**config.mk**
```make
export PLATFORM = ihp-sg13g2
export DESIGN_NAME = branch_predict_table_flat
export DESIGN_NICKNAME = d
export VERILOG_FILES = /design/src/rtl/branch_predict_table_pkg.sv /design/src/rtl/branch_predict_table_if.sv /design/src/rtl/branch_predict_table_sat_counter2.sv /design/src/rtl/branch_predict_table.sv /design/src/flat_wrapper.sv
export SDC_FILE = /design/constraint.sdc
export NUM_CORES = 1
export LEC_CHECK = 0
export ABC_AREA = 1
export ABC_CLOCK_PERIOD_IN_PS = 2550
export BUFFER_PORTS_ARGS = -buffer_cell sg13g2_buf_2
export CAP_MARGIN = 20
export CORE_UTILIZATION = 32
export CTS_CLUSTER_SIZE = 6
export DETAILED_ROUTE_END_ITERATION = 10
export SLEW_MARGIN = 20
export SYNTH_ARGS = -nofsm -noshare
export SYNTH_HDL_FRONTEND = slang
export SYNTH_SLANG_ARGS = --single-unit
export TNS_END_PERCENT = 50
```
**constraint.sdc**
```tcl
create_clock -name clk -period 2.55 [get_ports clk]
set_input_delay 0.3825 -clock clk [delete_from_list [all_inputs] [get_ports clk]]
set_output_delay 0.3825 -clock clk [all_outputs]
set_load 0.02 [all_outputs]
```
**src/rtl/branch_predict_table_pkg.sv**
```systemverilog
// Shared definitions for the branch target buffer: default geometry and the
// 2-bit direction counter encodings.
package branch_predict_table_pkg;

    localparam int IDX_W_DEF = 4;
    localparam int PC_W_DEF  = 32;

    typedef enum logic [1:0] {
        CNT_SNT = 2'd0,
        CNT_WNT = 2'd1,
        CNT_WT  = 2'd2,
        CNT_ST  = 2'd3
    } cnt_e;

    localparam cnt_e CNT_RST = CNT_WNT;

endpackage

```
**src/rtl/branch_predict_table_if.sv**
```systemverilog
// Fetch/resolve bus between the pipeline and the branch target buffer.
// master = pipeline side (fetch PC, stage control, resolved branch info),
// slave  = predictor side (lookup results and delayed-stage copies).
interface branch_predict_table_if
    import branch_predict_table_pkg::*;
#(
    parameter int PC_W = PC_W_DEF
);
    logic [PC_W-1:0] pc_if;
    logic            stall;
    logic            flush;
    logic            H;
    logic            P;
    logic [PC_W-1:0] target;
    logic            Hd;
    logic            Pd;
    logic [PC_W-1:0] target_d;
    logic [PC_W-1:0] pc_d;
    logic            WRt;
    logic            WRp;
    logic [PC_W-1:0] upd_target;
    logic            upd_taken;

    modport master (
        output pc_if, stall, flush, WRt, WRp, upd_target, upd_taken,
        input  H, P, target, Hd, Pd, target_d, pc_d
    );

    modport slave (
        input  pc_if, stall, flush, WRt, WRp, upd_target, upd_taken,
        output H, P, target, Hd, Pd, target_d, pc_d
    );
endinterface

```
**src/rtl/branch_predict_table_sat_counter2.sv**
```systemverilog
// 2-bit saturating counter next-state: moves toward strongly-taken on a
// taken branch, toward strongly-not-taken otherwise, never wrapping.
module sat_counter2
    import branch_predict_table_pkg::*;
(
    input  logic [1:0] cnt,
    input  logic       taken,
    output logic [1:0] cnt_nxt
);

    // Saturating increment/decrement
    always_comb begin
        cnt_nxt = cnt;
        if (taken) begin
            if (cnt != CNT_ST) cnt_nxt = cnt + 2'd1;
        end else begin
            if (cnt != CNT_SNT) cnt_nxt = cnt - 2'd1;
        end
    end

endmodule

```
**src/rtl/branch_predict_table.sv**
```systemverilog
// Direct-mapped branch target buffer with 2-bit direction counters.
// Lookup is combinational from the fetch PC; a delayed copy of the lookup
// follows the branch to resolve, where its PC addresses allocation/training.
module branch_predict_table
    import branch_predict_table_pkg::*;
#(
    parameter int IDX_W = IDX_W_DEF,
    parameter int PC_W  = PC_W_DEF
) (
    input logic                   clk,
    input logic                   rst_n,
    branch_predict_table_if.slave bus
);

    localparam int ENTRIES = 2 ** IDX_W;
    localparam int TAG_W   = PC_W - IDX_W - 2;

    // Entry storage; only valid/cnt carry reset, tag/target are don't-care
    // while their entry is invalid.
    logic             valid      [ENTRIES];
    logic [TAG_W-1:0] tag_mem    [ENTRIES];
    logic [PC_W-1:0]  target_mem [ENTRIES];
    logic [1:0]       cnt_mem    [ENTRIES];

    logic [IDX_W-1:0] idx;
    logic [IDX_W-1:0] idx_u;
    logic [TAG_W-1:0] tag_l;
    logic [TAG_W-1:0] tag_u;
    logic             hit;
    logic             upd_hit;
    logic [1:0]       cnt_nxt;

    logic             hd_r;
    logic             pd_r;
    logic [PC_W-1:0]  target_d_r;
    logic [PC_W-1:0]  pc_d_r;

    // Byte-offset bits of word-aligned PCs carry no information.
    logic unused_bits;
    assign unused_bits = ^{bus.pc_if[1:0], pc_d_r[1:0]};

    assign idx   = bus.pc_if[IDX_W+1:2];
    assign tag_l = bus.pc_if[PC_W-1:IDX_W+2];
    assign idx_u = pc_d_r[IDX_W+1:2];
    assign tag_u = pc_d_r[PC_W-1:IDX_W+2];

    // Lookup reads the array as it stands; a write this cycle shows next cycle.
    assign hit     = valid[idx] && (tag_mem[idx] == tag_l);
    assign upd_hit = valid[idx_u] && (tag_mem[idx_u] == tag_u);

    assign bus.H        = hit;
    assign bus.P        = hit && cnt_mem[idx][1];
    assign bus.target   = hit ? target_mem[idx] : '0;
    assign bus.Hd       = hd_r;
    assign bus.Pd       = pd_r;
    assign bus.target_d = target_d_r;
    assign bus.pc_d     = pc_d_r;

    sat_counter2 u_sat (
        .cnt     (cnt_mem[idx_u]),
        .taken   (bus.upd_taken),
        .cnt_nxt (cnt_nxt)
    );

    // Delayed stage: flush kills the prediction but still tracks the PC.
    always_ff @(posedge clk or negedge rst_n) begin
        if (!rst_n) begin
            hd_r       <= 1'b0;
            pd_r       <= 1'b0;
            target_d_r <= '0;
            pc_d_r     <= '0;
        end else if (bus.flush) begin
            hd_r       <= 1'b0;
            pd_r       <= 1'b0;
            target_d_r <= '0;
            pc_d_r     <= bus.pc_if;
        end else if (!bus.stall) begin
            hd_r       <= bus.H;
            pd_r       <= bus.P;
            target_d_r <= bus.target;
            pc_d_r     <= bus.pc_if;
        end
    end

    // Valid bits and counters: allocate with a weak counter, or train on a tag match.
    always_ff @(posedge clk or negedge rst_n) begin
        if (!rst_n) begin
            for (int i = 0; i < ENTRIES; i++) begin
                valid[i]   <= 1'b0;
                cnt_mem[i] <= CNT_RST;
            end
        end else if (bus.WRt) begin
            valid[idx_u]   <= 1'b1;
            cnt_mem[idx_u] <= bus.upd_taken ? CNT_WT : CNT_WNT;
        end else if (bus.WRp && upd_hit) begin
            cnt_mem[idx_u] <= cnt_nxt;
        end
    end

    // Tag and target payload on allocation; aliasing entries are simply overwritten.
    always_ff @(posedge clk) begin
        if (bus.WRt) begin
            tag_mem[idx_u]    <= tag_u;
            target_mem[idx_u] <= bus.upd_target;
        end
    end

endmodule

```
**src/flat_wrapper.sv**
```systemverilog
// flat-port wrapper written by rule: the top's interface ports become plain ports
module branch_predict_table_flat import branch_predict_table_pkg::*;
#(
    parameter int IDX_W = IDX_W_DEF,
    parameter int PC_W  = PC_W_DEF
)
  (clk, rst_n, bus_pc_if, bus_stall, bus_flush, bus_WRt, bus_WRp, bus_upd_target, bus_upd_taken, bus_H, bus_P, bus_target, bus_Hd, bus_Pd, bus_target_d, bus_pc_d);
  branch_predict_table_if #(.PC_W(PC_W)) bus_i ();
  input logic clk;
  input logic rst_n;
  input wire logic [$bits(bus_i.pc_if)-1:0] bus_pc_if;
  input wire logic [$bits(bus_i.stall)-1:0] bus_stall;
  input wire logic [$bits(bus_i.flush)-1:0] bus_flush;
  input wire logic [$bits(bus_i.WRt)-1:0] bus_WRt;
  input wire logic [$bits(bus_i.WRp)-1:0] bus_WRp;
  input wire logic [$bits(bus_i.upd_target)-1:0] bus_upd_target;
  input wire logic [$bits(bus_i.upd_taken)-1:0] bus_upd_taken;
  output wire logic [$bits(bus_i.H)-1:0] bus_H;
  output wire logic [$bits(bus_i.P)-1:0] bus_P;
  output wire logic [$bits(bus_i.target)-1:0] bus_target;
  output wire logic [$bits(bus_i.Hd)-1:0] bus_Hd;
  output wire logic [$bits(bus_i.Pd)-1:0] bus_Pd;
  output wire logic [$bits(bus_i.target_d)-1:0] bus_target_d;
  output wire logic [$bits(bus_i.pc_d)-1:0] bus_pc_d;
  assign bus_i.pc_if = bus_pc_if;
  assign bus_i.stall = bus_stall;
  assign bus_i.flush = bus_flush;
  assign bus_i.WRt = bus_WRt;
  assign bus_i.WRp = bus_WRp;
  assign bus_i.upd_target = bus_upd_target;
  assign bus_i.upd_taken = bus_upd_taken;
  assign bus_H = bus_i.H;
  assign bus_P = bus_i.P;
  assign bus_target = bus_i.target;
  assign bus_Hd = bus_i.Hd;
  assign bus_Pd = bus_i.Pd;
  assign bus_target_d = bus_i.target_d;
  assign bus_pc_d = bus_i.pc_d;
  branch_predict_table #(.IDX_W(IDX_W), .PC_W(PC_W)) u_core (.clk(clk), .rst_n(rst_n), .bus(bus_i));
endmodule
```
== After elaboration in Yosys (flattened, before gate mapping) ==
Memories as Yosys holds them, arrays and structs flattened.
Cells that the tools add are included.
W data, S select, Z words.
Storage, ports and cells
  register bits after elaboration: 114
  RAM bits: 928
  input bits: 71
  word-level logic and storage cells: 92
  memories kept: 2
Operators by class
  $add $sub $neg: 2
  magnitude comparators: 3
  equality and inequality tests: 4
  mux-type cells: 35
  bitwise operators: 3
  reductions and logical operators: 7
Memories
  u_core.target_mem: depth 16, width 32, read ports 1, clocked after Yosys merged registers in 0, wr ports 1, RTL line branch_predict_table.sv:22  | logic [PC_W-1:0] target_mem [ENTRIES];
  u_core.tag_mem: depth 16, width 26, read ports 2, clocked after Yosys merged registers in 0, wr ports 1, RTL line branch_predict_table.sv:21  | logic [TAG_W-1:0] tag_mem [ENTRIES];
Operators by type and width (count)
  $mux W32: 7
  $bwmux W32: 2
  $eq A26 B26 Y1: 2
  $mux W2: 9
  $bmux W2 S4: 2
  $or A16 B16 Y16: 1
  $mux W1: 11
  $ge A5 B5 Y1 const B: 2
  $not A4 Y5: 2
  $bmux W1 S4: 2
  $demux W2 S4: 1
  $logic_and A1 B1 Y1: 5
  $lt A5 B1 Y1 const B: 1
  $demux W1 S4: 1
  $reduce_bool A2 Y1: 2
  $add A2 B1 Y2 const B: 1
  $ne A2 B1 Y1 const B: 1
  $ne A2 B2 Y1 const B: 1
  $sub A2 B1 Y2 const B: 1

== Logic depth before layout (Yosys ltp) ==
Gate-level depths: netlist (run 1).
  word-level depth: 10
  mapped depth: 26
  mapped depth without buffers: 19

== Modules after synthesis ==
From an unflattened synthesis (run 1), not the netlist that was laid out.
Second synthesis, totals
  cells, all modules: 6956
  area total of the unflattened synthesis: 101297.2 µm²
Modules (own cells, without submodules)
  branch_predict_table: times used 1, cells each 6948, area an instance 101230.0 µm²
  sat_counter2: times used 1, cells each 8, area an instance 67.1 µm²

== Least setup slack after synthesis (run 1) ==
OpenSTA, ideal clock, no wires.
  path type: input -> output
  from: input bus_pc_if[4]
  to: output bus_target[10]
  arrival: 1.777 ns
  setup slack: 0.391 ns
  stages on the path: 18
  path buffers: 8
  cells stage by stage: buf_8 buf_8 buf_8 buf_8 buf_4 o21ai_1 nand3_1 nand3_1 nand2_1 xnor2_1 nand2_1 nor2b_1 nand3_1 nor2_2 buf_8 buf_8 buf_8 and2_1
On the way
  cells in the longest elaborated chain, start to end: 6
  elaborated cells between the ends (all ways): 9
RTL lines
  start: declaration: RTL line flat_wrapper.sv:11  | input wire logic [$bits(bus_i.pc_if)-1:0] bus_pc_if;
  branches (longest 5 deep; another with $mem_v2 Z16 W26)
  $mux W32 (*): RTL line branch_predict_table.sv:53  | assign bus.target = hit ? target_mem[idx] : '0;
  end: declaration: RTL line flat_wrapper.sv:20  | output wire logic [$bits(bus_i.target)-1:0] bus_target;
Mark *: on every way between the ends. The select of a mux whose other input is x is not followed.

== Worst setup path after layout (run 1) ==
  from: input bus_pc_if[4]
  to: output bus_target[20]
The elaborated chain is that of the path after synthesis.

==> summary.md, run 1 <==
### Route
* post-detailed-routing wire length: 264 mm
* number of iterations in the first detailed-routing pass: 5
* number of remaining DRC errors: 0
* Iter 0 DRT Violations: 3321
* Routed Antenna Nets: 0
* total number of vias: 53500
* WL/cell: 29.6 um
* post-DR vias/cell: 5.99

### Critical path
* register-to-register path setup slack: 0.12 ns
* Max stage delay cell, worst path: sg13g2_nor2_2
* kind of start point of the critical path: primary input
* crit path capture type: output port
* source of the worst register-to-register timing path: u_core.bus.pc_d[2]
* cell repeated most along the worst path: sg13g2_buf_8
* class of the most critical setup path: in2out
* required time of the worst setup path: 2.17 ns
* number of cell instances on the worst register-to-register path: 22
* Critical Path, Cell by Cell: buf_16, buf_8, buf_8, buf_8, buf_1, o21ai_1, a21oi_1, nand2_1, nand3_1, nand2_1, nor2b_2, nor2_2, nand2_1, nor2_2, nand3_1, nor2_2, buf_16, buf_16, buf_16, buf_8, and2_1, buf_8
* cell type group with the largest total delay on the critical path: simple AND/OR/NAND/NOR gates
* crit path DAT: 2.51 ns
* crit-path max cell delay: 0.25 ns
* worst path bufs/invs: 10
* Max FO, Critical Path: 8
* end of the worst register-to-register path: u_core.cnt_mem[17]

### Run
* max capacitance violation total: 0

### Floorplan
* height of the die: 600 um
* effective utilization at floorplan: 0.322
* Rows: 149
* I/O pin count: 171
* Core Region: 318000 um2
* full die area: 361000 um2
* n_taps: 0
* Die X-Extent: 600 um

### Global routing
* number of antenna violations at the first check in global routing: 0
* largest net degree at the start of global routing: 17
* GRT overflow: 0
* number of global-route vias before repair: 51700
* total global-route track usage: 0.0916
* global-route wire length before repair: 389 mm

### Synth
* number of distinct library cells after synthesis: 31
* sequential fraction of the synthesis area: 0.499
* cell area after synthesis: 102000 um2
* xor and xnor area share after synthesis: 0.00113
* area fraction in compound gates after synthesis: 0.155
* fraction of synthesized area in multiplexers: 0.00301
* flops & latches, synth: 1042
* most used flip-flop cell after synthesis: sg13g2_dfrbpq_1
* synthesized instance count: 7084
* mean cell area of the mapped netlist: 14.4 um2
* synthesized-area fraction occupied by and/or/nand/nor cells: 0.249
* main combinational cell family by area after synthesis: simple AND/OR/NAND/NOR gates
* Yosys Warn Count: 1

### STA
* Hold Worst Slack: 0.154 ns
* number of pins with negative max-slew slack in the final report: 0
* max-fanout violation count: 1
* final setup slack of the worst path: -0.347 ns
* fin crit share: 1.14
* worst relative slew slack: 0.714
* number of failing setup endpoints in the final timing report: 34
* timing-limited maximum frequency: 345 MHz
* total negative setup slack: -10.57 ns
* transition time at the pin with the least slew margin: 0.718 ns
* Final min period: 2.90 ns
* Worst Skew: 0.0313 ns
* number of hold-slack violations in the final timing report: 0
* RSZ-0062 raised after global routing: yes

### Final layout
* most frequent cells in the layout: sg13g2_nand2_1, sg13g2_o21ai_1, sg13g2_dfrbpq_1
* nets@finish: 8983
* growth of design area from synthesis to finish: 23.6%
* antenna fix cells: 0
* fraction of final layout cells with drive strength greater than 1: 0.118
* final core utilization: 0.397
* leading cell type in the layout, fill and taps excluded: sg13g2_nand2_1

### CTS
* CTS Sinks: 1042
* depth of the CTS H-tree: 5
* clock slew at the register clock pins of the worst setup and hold paths: 0.02 ns
* TritonCTS clock tree: done
* clk buf depth: 4
* cell at the root of the clock tree: sg13g2_buf_16
* clock insertion delay at the later pin of the skew report: 0.45 ns
* clock buffers created by TritonCTS: 223

### Min path
* Worst Hold Path EP: u_core.bus.pc_d[1]
* worst min-delay path class: in2reg
* hold path start: bus_pc_if[1]
* Cells on Worst Hold Path: 2

### Place
* PortBufs: 170
* DP HPWL: 202 mm
* GP Congestion: 0.517

### Pwr
* Leak Pwr: 12800 nW
* total power density per cell area: 452 nW/um2
* largest voltage drop on the vdd net: 42.8 mV
* Design Power: 57.1 mW

### Status
* violated checks: max-fanout violations, negative setup slack
* outcome: finished with violations

-- logic make-up (layout without fill, tap and decap cells) --
| kind of cell | after synthesis | in the layout |
|---|---|---|
| XOR/XNOR | 8 | 8 |
| buffers and inverters | 1088 | 2002 |
| AND/OR/NAND/NOR | 3189 | 3189 |
| other | 1 | 928 |
| flip-flops | 1042 | 1042 |
| multiplexers | 17 | 17 |
| AO/OA/AOI/OAI | 1739 | 1739 |
-- state kept, by name, summed over array words and instances, names as in the netlist --
name                 cells
u_core.target_mem      512
u_core.bus.pc_d         32
u_core.bus.Pd            1
u_core.cnt_mem          32
u_core.valid            16
u_core.tag_mem         416
u_core.bus.target_d     32
u_core.bus.Hd            1
-- routing by layer --
layer   part of all wire  up-vias  routed length, um  track usage
Metal5            0.0022        -                578            0
Metal4             0.055       55              14400      0.00370
Metal3              0.47     2046             125000        0.159
Metal2              0.47    24700             125000        0.208
Metal1                 -    26600                  -            -
-- cell usage after synthesis, drive strengths merged, types with 6 or more instances --
cell       n  area (um2)
nand2   2006       14800
o21ai   1341       12200
dfrbpq  1042       51000
buf      606        6880
nand3    579        5250
inv      482        2700
nor2     401        3380
a21oi    363        3290
nand2b   118        1070
a22oi     34         369
and2      33         299
nand3b    25         318
nor3      19         180
mux2      17         308
nor2b      7        63.5
xnor2      6        87.1
-- metrics by stage --
stage / worst slack (ns) / area (um2) / std cells
finish: -0.347 / 126000 / 8925
global route: -0.535 / 126000 / 8925
CTS: -0.405 / 126000 / 8924
detailed placement: -0.891 / 115000 / 8675
global placement: -0.601 / 114000 / 8669
floorplan: 0.391 / 109000 / 8011
-- timing repair --
item                       in CTS  in global routing
pin swaps                      22                 30
hold buffers                    2                  0
setup endpoints to repair      43                 94
setup buffers                  10                  1
hold endpoints to repair        2                  0
resized for setup              86                 57
-- how the worst max path moves through the flow --
stage / start / cells after the start / slack [ns] / to
global route: bus_pc_if[4] / 21 / -0.53 / bus_target[11]
CTS: bus_pc_if[4] / 22 / -0.40 / bus_target[5]
detailed placement: bus_pc_if[4] / 21 / -0.89 / bus_target[1]
global placement: bus_pc_if[4] / 19 / -0.60 / bus_target[11]
floorplan: bus_pc_if[4] / 18 / 0.39 / bus_target[10]
finish: bus_pc_if[4] / 22 / -0.35 / bus_target[20]
-- area by class of cell --
type / instances / area, um2
sequential: 1042 / 51100
inverter: 482 / 2730
multi-input combinational: 4953 / 41800
fill: 19800 / 192000
timing repair buffer: 1282 / 13300
clock buffer: 237 / 10800
clock inverter: 1 / 7.26
tie: 928 / 6740
-- power breakdown --
group          switching, mW  total [mW]  internal, mW
logic                   4.37        7.31          2.94
clock network           5.96        19.5          13.5
registers               2.12        30.4          28.2
Power figures use the tool's default switching activity.
==> inputs of run 2 (changes only) <==
Settings changed: CELL_PAD_IN_SITES_DETAIL_PLACEMENT set to 1, CELL_PAD_IN_SITES_GLOBAL_PLACEMENT set to 1, PLACE_DENSITY_LB_ADDON set to 0.1.
==> run 2 against run 1 <==
  * The flow still finishes with violations (max-fanout violations, negative setup slack)
  * Hold slack better by 0.012 ns
  * Clock skew decreased by 0.0067 ns
  * Via count down 2.8%
==> summary.md, run 2 (same netlist as run 1, synthesis figures left out) <==
### Route
* Metal2 Routed Length: 158 mm
* post-detailed-routing wire length: 305 mm
* Iter 0 DRT Violations: 2482
* post-DR vias/cell: 5.78
* Routed Antenna Nets: 0
* WL/cell: 33.9 um
* total number of vias: 52000
* top routing layer in use: Metal5
* Metal4 routed wirelength: 6.12 mm
* number of iterations in the first detailed-routing pass: 5
* number of remaining DRC errors: 0
* Detail Route Metal3 WL: 141 mm

### Status
* outcome: finished with violations
* violated checks: max-fanout violations, negative setup slack

### CTS
* TritonCTS clock tree: done
* clk buf depth: 4
* cell at the root of the clock tree: sg13g2_buf_16
* clock buffers created by TritonCTS: 223
* clock slew at the register clock pins of the worst setup and hold paths: 0.02 ns
* CTS Sinks: 1042
* depth of the CTS H-tree: 5
* clock insertion delay at the later pin of the skew report: 0.45 ns

### Pwr
* Leak Pwr: 11900 nW
* total power density per cell area: 453 nW/um2
* Design Power: 57.5 mW
* largest voltage drop on the vdd net: 11.1 mV

### Critical path
* crit-path max cell delay: 0.26 ns
* crit path DAT: 2.52 ns
* kind of start point of the critical path: primary input
* crit path capture type: output port
* number of cell instances on the worst register-to-register path: 25
* required time of the worst setup path: 2.17 ns
* cell repeated most along the worst path: sg13g2_nand2_1
* Max stage delay cell, worst path: sg13g2_buf_2
* Max FO, Critical Path: 8
* class of the most critical setup path: in2out
* Critical Path, Cell by Cell: buf_2, inv_2, buf_2, buf_4, buf_2, nand3_1, nand2_1, nand2_1, nand2_1, xor2_1, nand2_1, nor2b_1, nand3_1, nor2_2, buf_8, buf_16, buf_16, and2_1, buf_8

### Place
* DP HPWL: 237 mm
* PortBufs: 170
* GP Congestion: 0.490
* cell area after placement: 115000 um2
* pre-CTS setup slack: -0.947 ns

### Final layout
* nets@finish: 9048
* most frequent cells in the layout: sg13g2_nand2_1, sg13g2_o21ai_1, sg13g2_dfrbpq_1
* register cell area after layout: 51100 um2
* fill cell count: 22700
* flip-flop count of the largest register, all copies and words added: 512
* growth of design area from synthesis to finish: 23.9%
* final design instance area without fill: 127000 um2
* leading cell type in the layout, fill and taps excluded: sg13g2_nand2_1
* fraction of final layout cells with drive strength greater than 1: 0.122
* multi-input logic area: 41800 um2
* most flop-heavy register: u_core.target_mem
* Regs by FF count: u_core.target_mem (512), u_core.tag_mem (416)
* final core utilization: 0.398

### Min path
* Cells on Worst Hold Path: 3
* worst min-delay path class: in2reg

### Floorplan
* I/O pin count: 171
* Die X-Extent: 600 um
* height of the die: 600 um
* full die area: 361000 um2
* effective utilization at floorplan: 0.322
* n_taps: 0
* Rows: 149
* Core Region: 318000 um2

### STA
* Hold Worst Slack: 0.166 ns
* number of pins with negative max-slew slack in the final report: 0
* fin crit share: 1.14
* number of failing setup endpoints in the final timing report: 34
* Worst Skew: 0.0246 ns
* number of hold-slack violations in the final timing report: 0
* timing-limited maximum frequency: 344 MHz
* final setup slack of the worst path: -0.356 ns
* max-fanout violation count: 1
* worst relative slew slack: 0.817
* Final min period: 2.91 ns
* transition time at the pin with the least slew margin: 0.459 ns
* RSZ-0062 raised after global routing: yes

### Global routing
* largest net degree at the start of global routing: 17
* global-route wire length before repair: 441 mm
* number of global-route vias before repair: 55000
* number of antenna violations at the first check in global routing: 4
* total global-route track usage: 0.107
* GRT overflow: 0

### Run
* max capacitance violation total: 0

==> run 2: worst paths after layout <==
| path | from | to | slack, ns |
|---|---|---|---|
| max in group asynchronous | rst_n | u_core.bus.target_d[24] | 1.47 |
| min in group asynchronous | rst_n | u_core.bus.pc_d[30] | 0.33 |
| min | bus_pc_if[14] | u_core.bus.pc_d[14] | 0.17 |
| max | bus_pc_if[3] | bus_target[22] | -0.36 |
| min reg2reg | u_core.cnt_mem[30] | u_core.cnt_mem[30] | 0.28 |
| max reg2reg | u_core.bus.pc_d[2] | u_core.cnt_mem[8] | 0.12 |
==> run 2: repair_timing <==
| action | in CTS | in global routing |
|---|---|---|
| gates resized for setup | 52 | 41 |
| setup buffers | 2 | 7 |
| setup endpoints to repair | 52 | 71 |
| hold endpoints to repair | 30 | 1 |
| hold buffers | 22 | 1 |
| pin swaps | 15 | 12 |
==> run 2: area by class of cell <==
| cell class | instances | share of cell area |
|---|---|---|
| Clock inverter | 1 | 0.0000573 |
| Tie cell | 928 | 0.0531 |
| Timing Repair Buffer | 1347 | 0.108 |
| Clock buffer | 237 | 0.0848 |
| Multi-Input combinational cell | 4953 | 0.330 |
| Antenna cell | 1 | 0.0000429 |
| Inverter | 482 | 0.0214 |
| Sequential cell | 1042 | 0.403 |
==> run 2: report_power, final <==
group,switching [mW],internal (mW)
combinational,4.51,3.01
sequential,2.08,28.2
clock,6.14,13.5
==> run 2: routing by layer <==
metal / up-vias / track usage
Metal2: 24400 / 0.251
Metal3: 745 / 0.182
Metal5: - / 0
Metal4: 5 / 0.00119
Metal1: 26800 / -
==> run 2: through the flow <==
stage	setup TNS [ns]	cells
floorplan	0	8011
global placement	-36.94	8718
detailed placement	-49.17	8721
CTS	-12.79	8982
global route	-17.05	8990
finish	-10.70	8991
==> run 2: critical path, delay by kind of cell <==
family	cells	cell delay [ns]
AND/OR/NAND/NOR	9	0.76
XOR/XNOR	1	0.14
buffers and inverters	9	1.21
==> inputs of run 3 (changes only) <==
Settings changed: CORE_ASPECT_RATIO set to 1.5.
==> run 3 against run 2 <==
  * The flow still finishes with violations (max-fanout violations, negative setup slack)
  * Total power grew 0.81%
  * Die area grew 0.23%
  * Flip-flop and latch count is the same
  * Setup slack gained 0.19 ns
  * Critical path depth grew 4
  * Utilization grew 0.56 points
  * Clock power is essentially flat
  * Non-clock buffer count grew 5
  * Hold slack lost 0.015 ns
  * Clock skew shrank 0.0092 ns
  * Sequential share of layout area shrank 0.38 points
==> summary.md, run 3 (same netlist as run 1, synthesis figures left out) <==
### Route
* total number of vias: 52800
* WL/cell: 34.7 um
* Metal4 routed wirelength: 9.37 mm
* post-DR vias/cell: 5.87
* Detail Route Metal3 WL: 130 mm
* Metal2 Routed Length: 173 mm
* number of remaining DRC errors: 0
* number of iterations in the first detailed-routing pass: 5
* Iter 0 DRT Violations: 2678
* post-detailed-routing wire length: 312 mm
* Routed Antenna Nets: 0

### Pwr
* Leak Pwr: 11800 nW
* largest voltage drop on the vdd net: 31.0 mV
* total power density per cell area: 452 nW/um2

### CTS
* clock insertion delay at the later pin of the skew report: 0.45 ns
* TritonCTS clock tree: done
* depth of the CTS H-tree: 5
* cell at the root of the clock tree: sg13g2_buf_16
* clock buffers created by TritonCTS: 223
* clk buf depth: 4
* clock slew at the register clock pins of the worst setup and hold paths: 0.02 ns
* CTS Sinks: 1042

### Global routing
* number of global-route vias before repair: 54600
* number of antenna violations at the first check in global routing: 6
* total global-route track usage: 0.109
* global-route wire length before repair: 446 mm
* largest net degree at the start of global routing: 17
* GRT overflow: 0

### Critical path
* register-to-register path setup slack: 0.19 ns
* end of the worst register-to-register path: u_core.cnt_mem[9]
* class of the most critical setup path: in2out
* beginning of the critical path: bus_pc_if[4]
* crit path capture type: output port
* kind of start point of the critical path: primary input
* source of the worst register-to-register timing path: u_core.bus.pc_d[3]
* required time of the worst setup path: 2.17 ns
* crit path DAT: 2.33 ns
* number of cell instances on the worst register-to-register path: 22
* worst setup path end: bus_target[12]
* Max FO, Critical Path: 6

### Floorplan
* effective utilization at floorplan: 0.322
* Core Region: 317000 um2
* Die X-Extent: 497 um
* I/O pin count: 171
* n_taps: 0
* height of the die: 728 um
* full die area: 361000 um2
* Rows: 182

### STA
* Worst Skew: 0.0154 ns
* final setup slack of the worst path: -0.164 ns
* Hold Worst Slack: 0.151 ns
* timing-limited maximum frequency: 369 MHz
* RSZ-0062 raised after global routing: yes
* total negative setup slack: -5.06 ns
* worst relative slew slack: 0.804
* max-fanout violation count: 1
* number of hold-slack violations in the final timing report: 0
* transition time at the pin with the least slew margin: 0.492 ns
* number of pins with negative max-slew slack in the final report: 0
* number of failing setup endpoints in the final timing report: 34
* fin crit share: 1.06
* Final min period: 2.71 ns

### Final layout
* Regs by FF count: u_core.target_mem (512), u_core.tag_mem (416)
* most frequent cells in the layout: sg13g2_nand2_1, sg13g2_o21ai_1, sg13g2_dfrbpq_1
* leading cell type in the layout, fill and taps excluded: sg13g2_nand2_1
* final non-filler cell total: 8996
* flip-flop count of the largest register, all copies and words added: 512
* fraction of final layout cells with drive strength greater than 1: 0.134
* most flop-heavy register: u_core.target_mem
* growth of design area from synthesis to finish: 25.3%
* nets@finish: 9053

### Status
* outcome: finished with violations
* violated checks: max-fanout violations, negative setup slack

### Min path
* worst min-delay path class: in2reg
* Cells on Worst Hold Path: 3

### Place
* GP Congestion: 0.497
* PortBufs: 170
* DP HPWL: 245 mm
* number of instances in the placed design: 8716

### Run
* max capacitance violation total: 0

-- run 3: cell types whose count changed in the layout (fill, tap and decap cells not counted), moves of 10 or more --
cell and delta:
sg13g2_buf_1 +15, sg13g2_a21oi_1 -10, sg13g2_nand2_1 -24, sg13g2_buf_2 -36, sg13g2_dlygate4sd3_1 -12, sg13g2_dfrbpq_2 +55, sg13g2_buf_8 +27, sg13g2_dfrbpq_1 -55
sg13g2_a21oi_2 +10, sg13g2_buf_4 -13, sg13g2_buf_16 +24, sg13g2_nand2_2 +24
-- run 3: power breakdown --
group	switching [mW]	internal (mW)
Combinational	4.66	3.12
Sequential	2.25	28.3
Clock	6.11	13.5
-- run 3: layer usage --
layer / global-route usage / part of all wire / vias up
Metal4: 0.00375 / 0.030 / 2
Metal2: 0.275 / 0.55 / 25200
Metal3: 0.167 / 0.42 / 880
Metal5: 0 / 0.000090 / -
Metal1: - / - / 26800
-- run 3: critical path: stages --
cell and delay, ns:
sg13g2_buf_8 0.07, sg13g2_buf_16 0.08, sg13g2_inv_16 0.04, sg13g2_buf_16 0.07, sg13g2_buf_8 0.07, sg13g2_buf_1 0.08, sg13g2_buf_1 0.08, sg13g2_nor2_1 0.04
sg13g2_nor3_2 0.07, sg13g2_nand3b_1 0.08, sg13g2_nand3_1 0.10, sg13g2_nand3_1 0.15, sg13g2_nand2_1 0.10, sg13g2_nor2_1 0.08, sg13g2_nand2_1 0.07, sg13g2_nor2_2 0.06
sg13g2_nand2_2 0.05, sg13g2_nor2_2 0.13, sg13g2_buf_8 0.14, sg13g2_buf_1 0.09, sg13g2_buf_8 0.08, sg13g2_and2_2 0.10, sg13g2_buf_8 0.08
-- run 3: worst min path at each step --
stage                                          end  slack (ns)                     start
after CTS                 u_core.target_mem[1][25]       0.005        bus_upd_target[25]
after floorplan                 u_core.cnt_mem[16]        0.26        u_core.cnt_mem[16]
after global routing           u_core.bus.pc_d[19]        0.01             bus_pc_if[19]
final                          u_core.bus.pc_d[21]        0.15             bus_pc_if[21]
after global placement    u_core.target_mem[0][17]        0.28  u_core.target_mem[0][17]
after detailed placement   u_core.target_mem[0][4]        0.28   u_core.target_mem[0][4]
-- run 3: metrics by stage --
stage	setup slack, ns	util	total power [mW]	cell area [um2]
2_1_floorplan	0.391	-	34.9	109000
3_3_place_gp	-0.488	0.362	37.9	115000
3_5_place_dp	-0.515	0.363	38.2	115000
4_1_cts	-0.262	0.399	57.9	127000
5_1_grt	-0.375	0.404	60.2	128000
6_report	-0.164	0.404	57.9	128000
-- run 3: area by class of cell --
cell class | count | area [um2]
Fill cell | 22600 | 189000
Inverter | 482 | 2740
Timing Repair Buffer | 1352 | 14800
Clock buffer | 237 | 10800
Sequential cell | 1042 | 51200
Tie cell | 928 | 6740
Clock inverter | 1 | 7.26
Antenna cell | 1 | 5.44
Multi-Input combinational cell | 4953 | 42000
-- run 3: timing repair --
action	CTS	global route
pin swaps	19	74
hold endpoints to repair	11	1
hold buffers	10	1
setup buffers	12	20
endpoints found under the setup margin	67	125
resized for setup	103	217
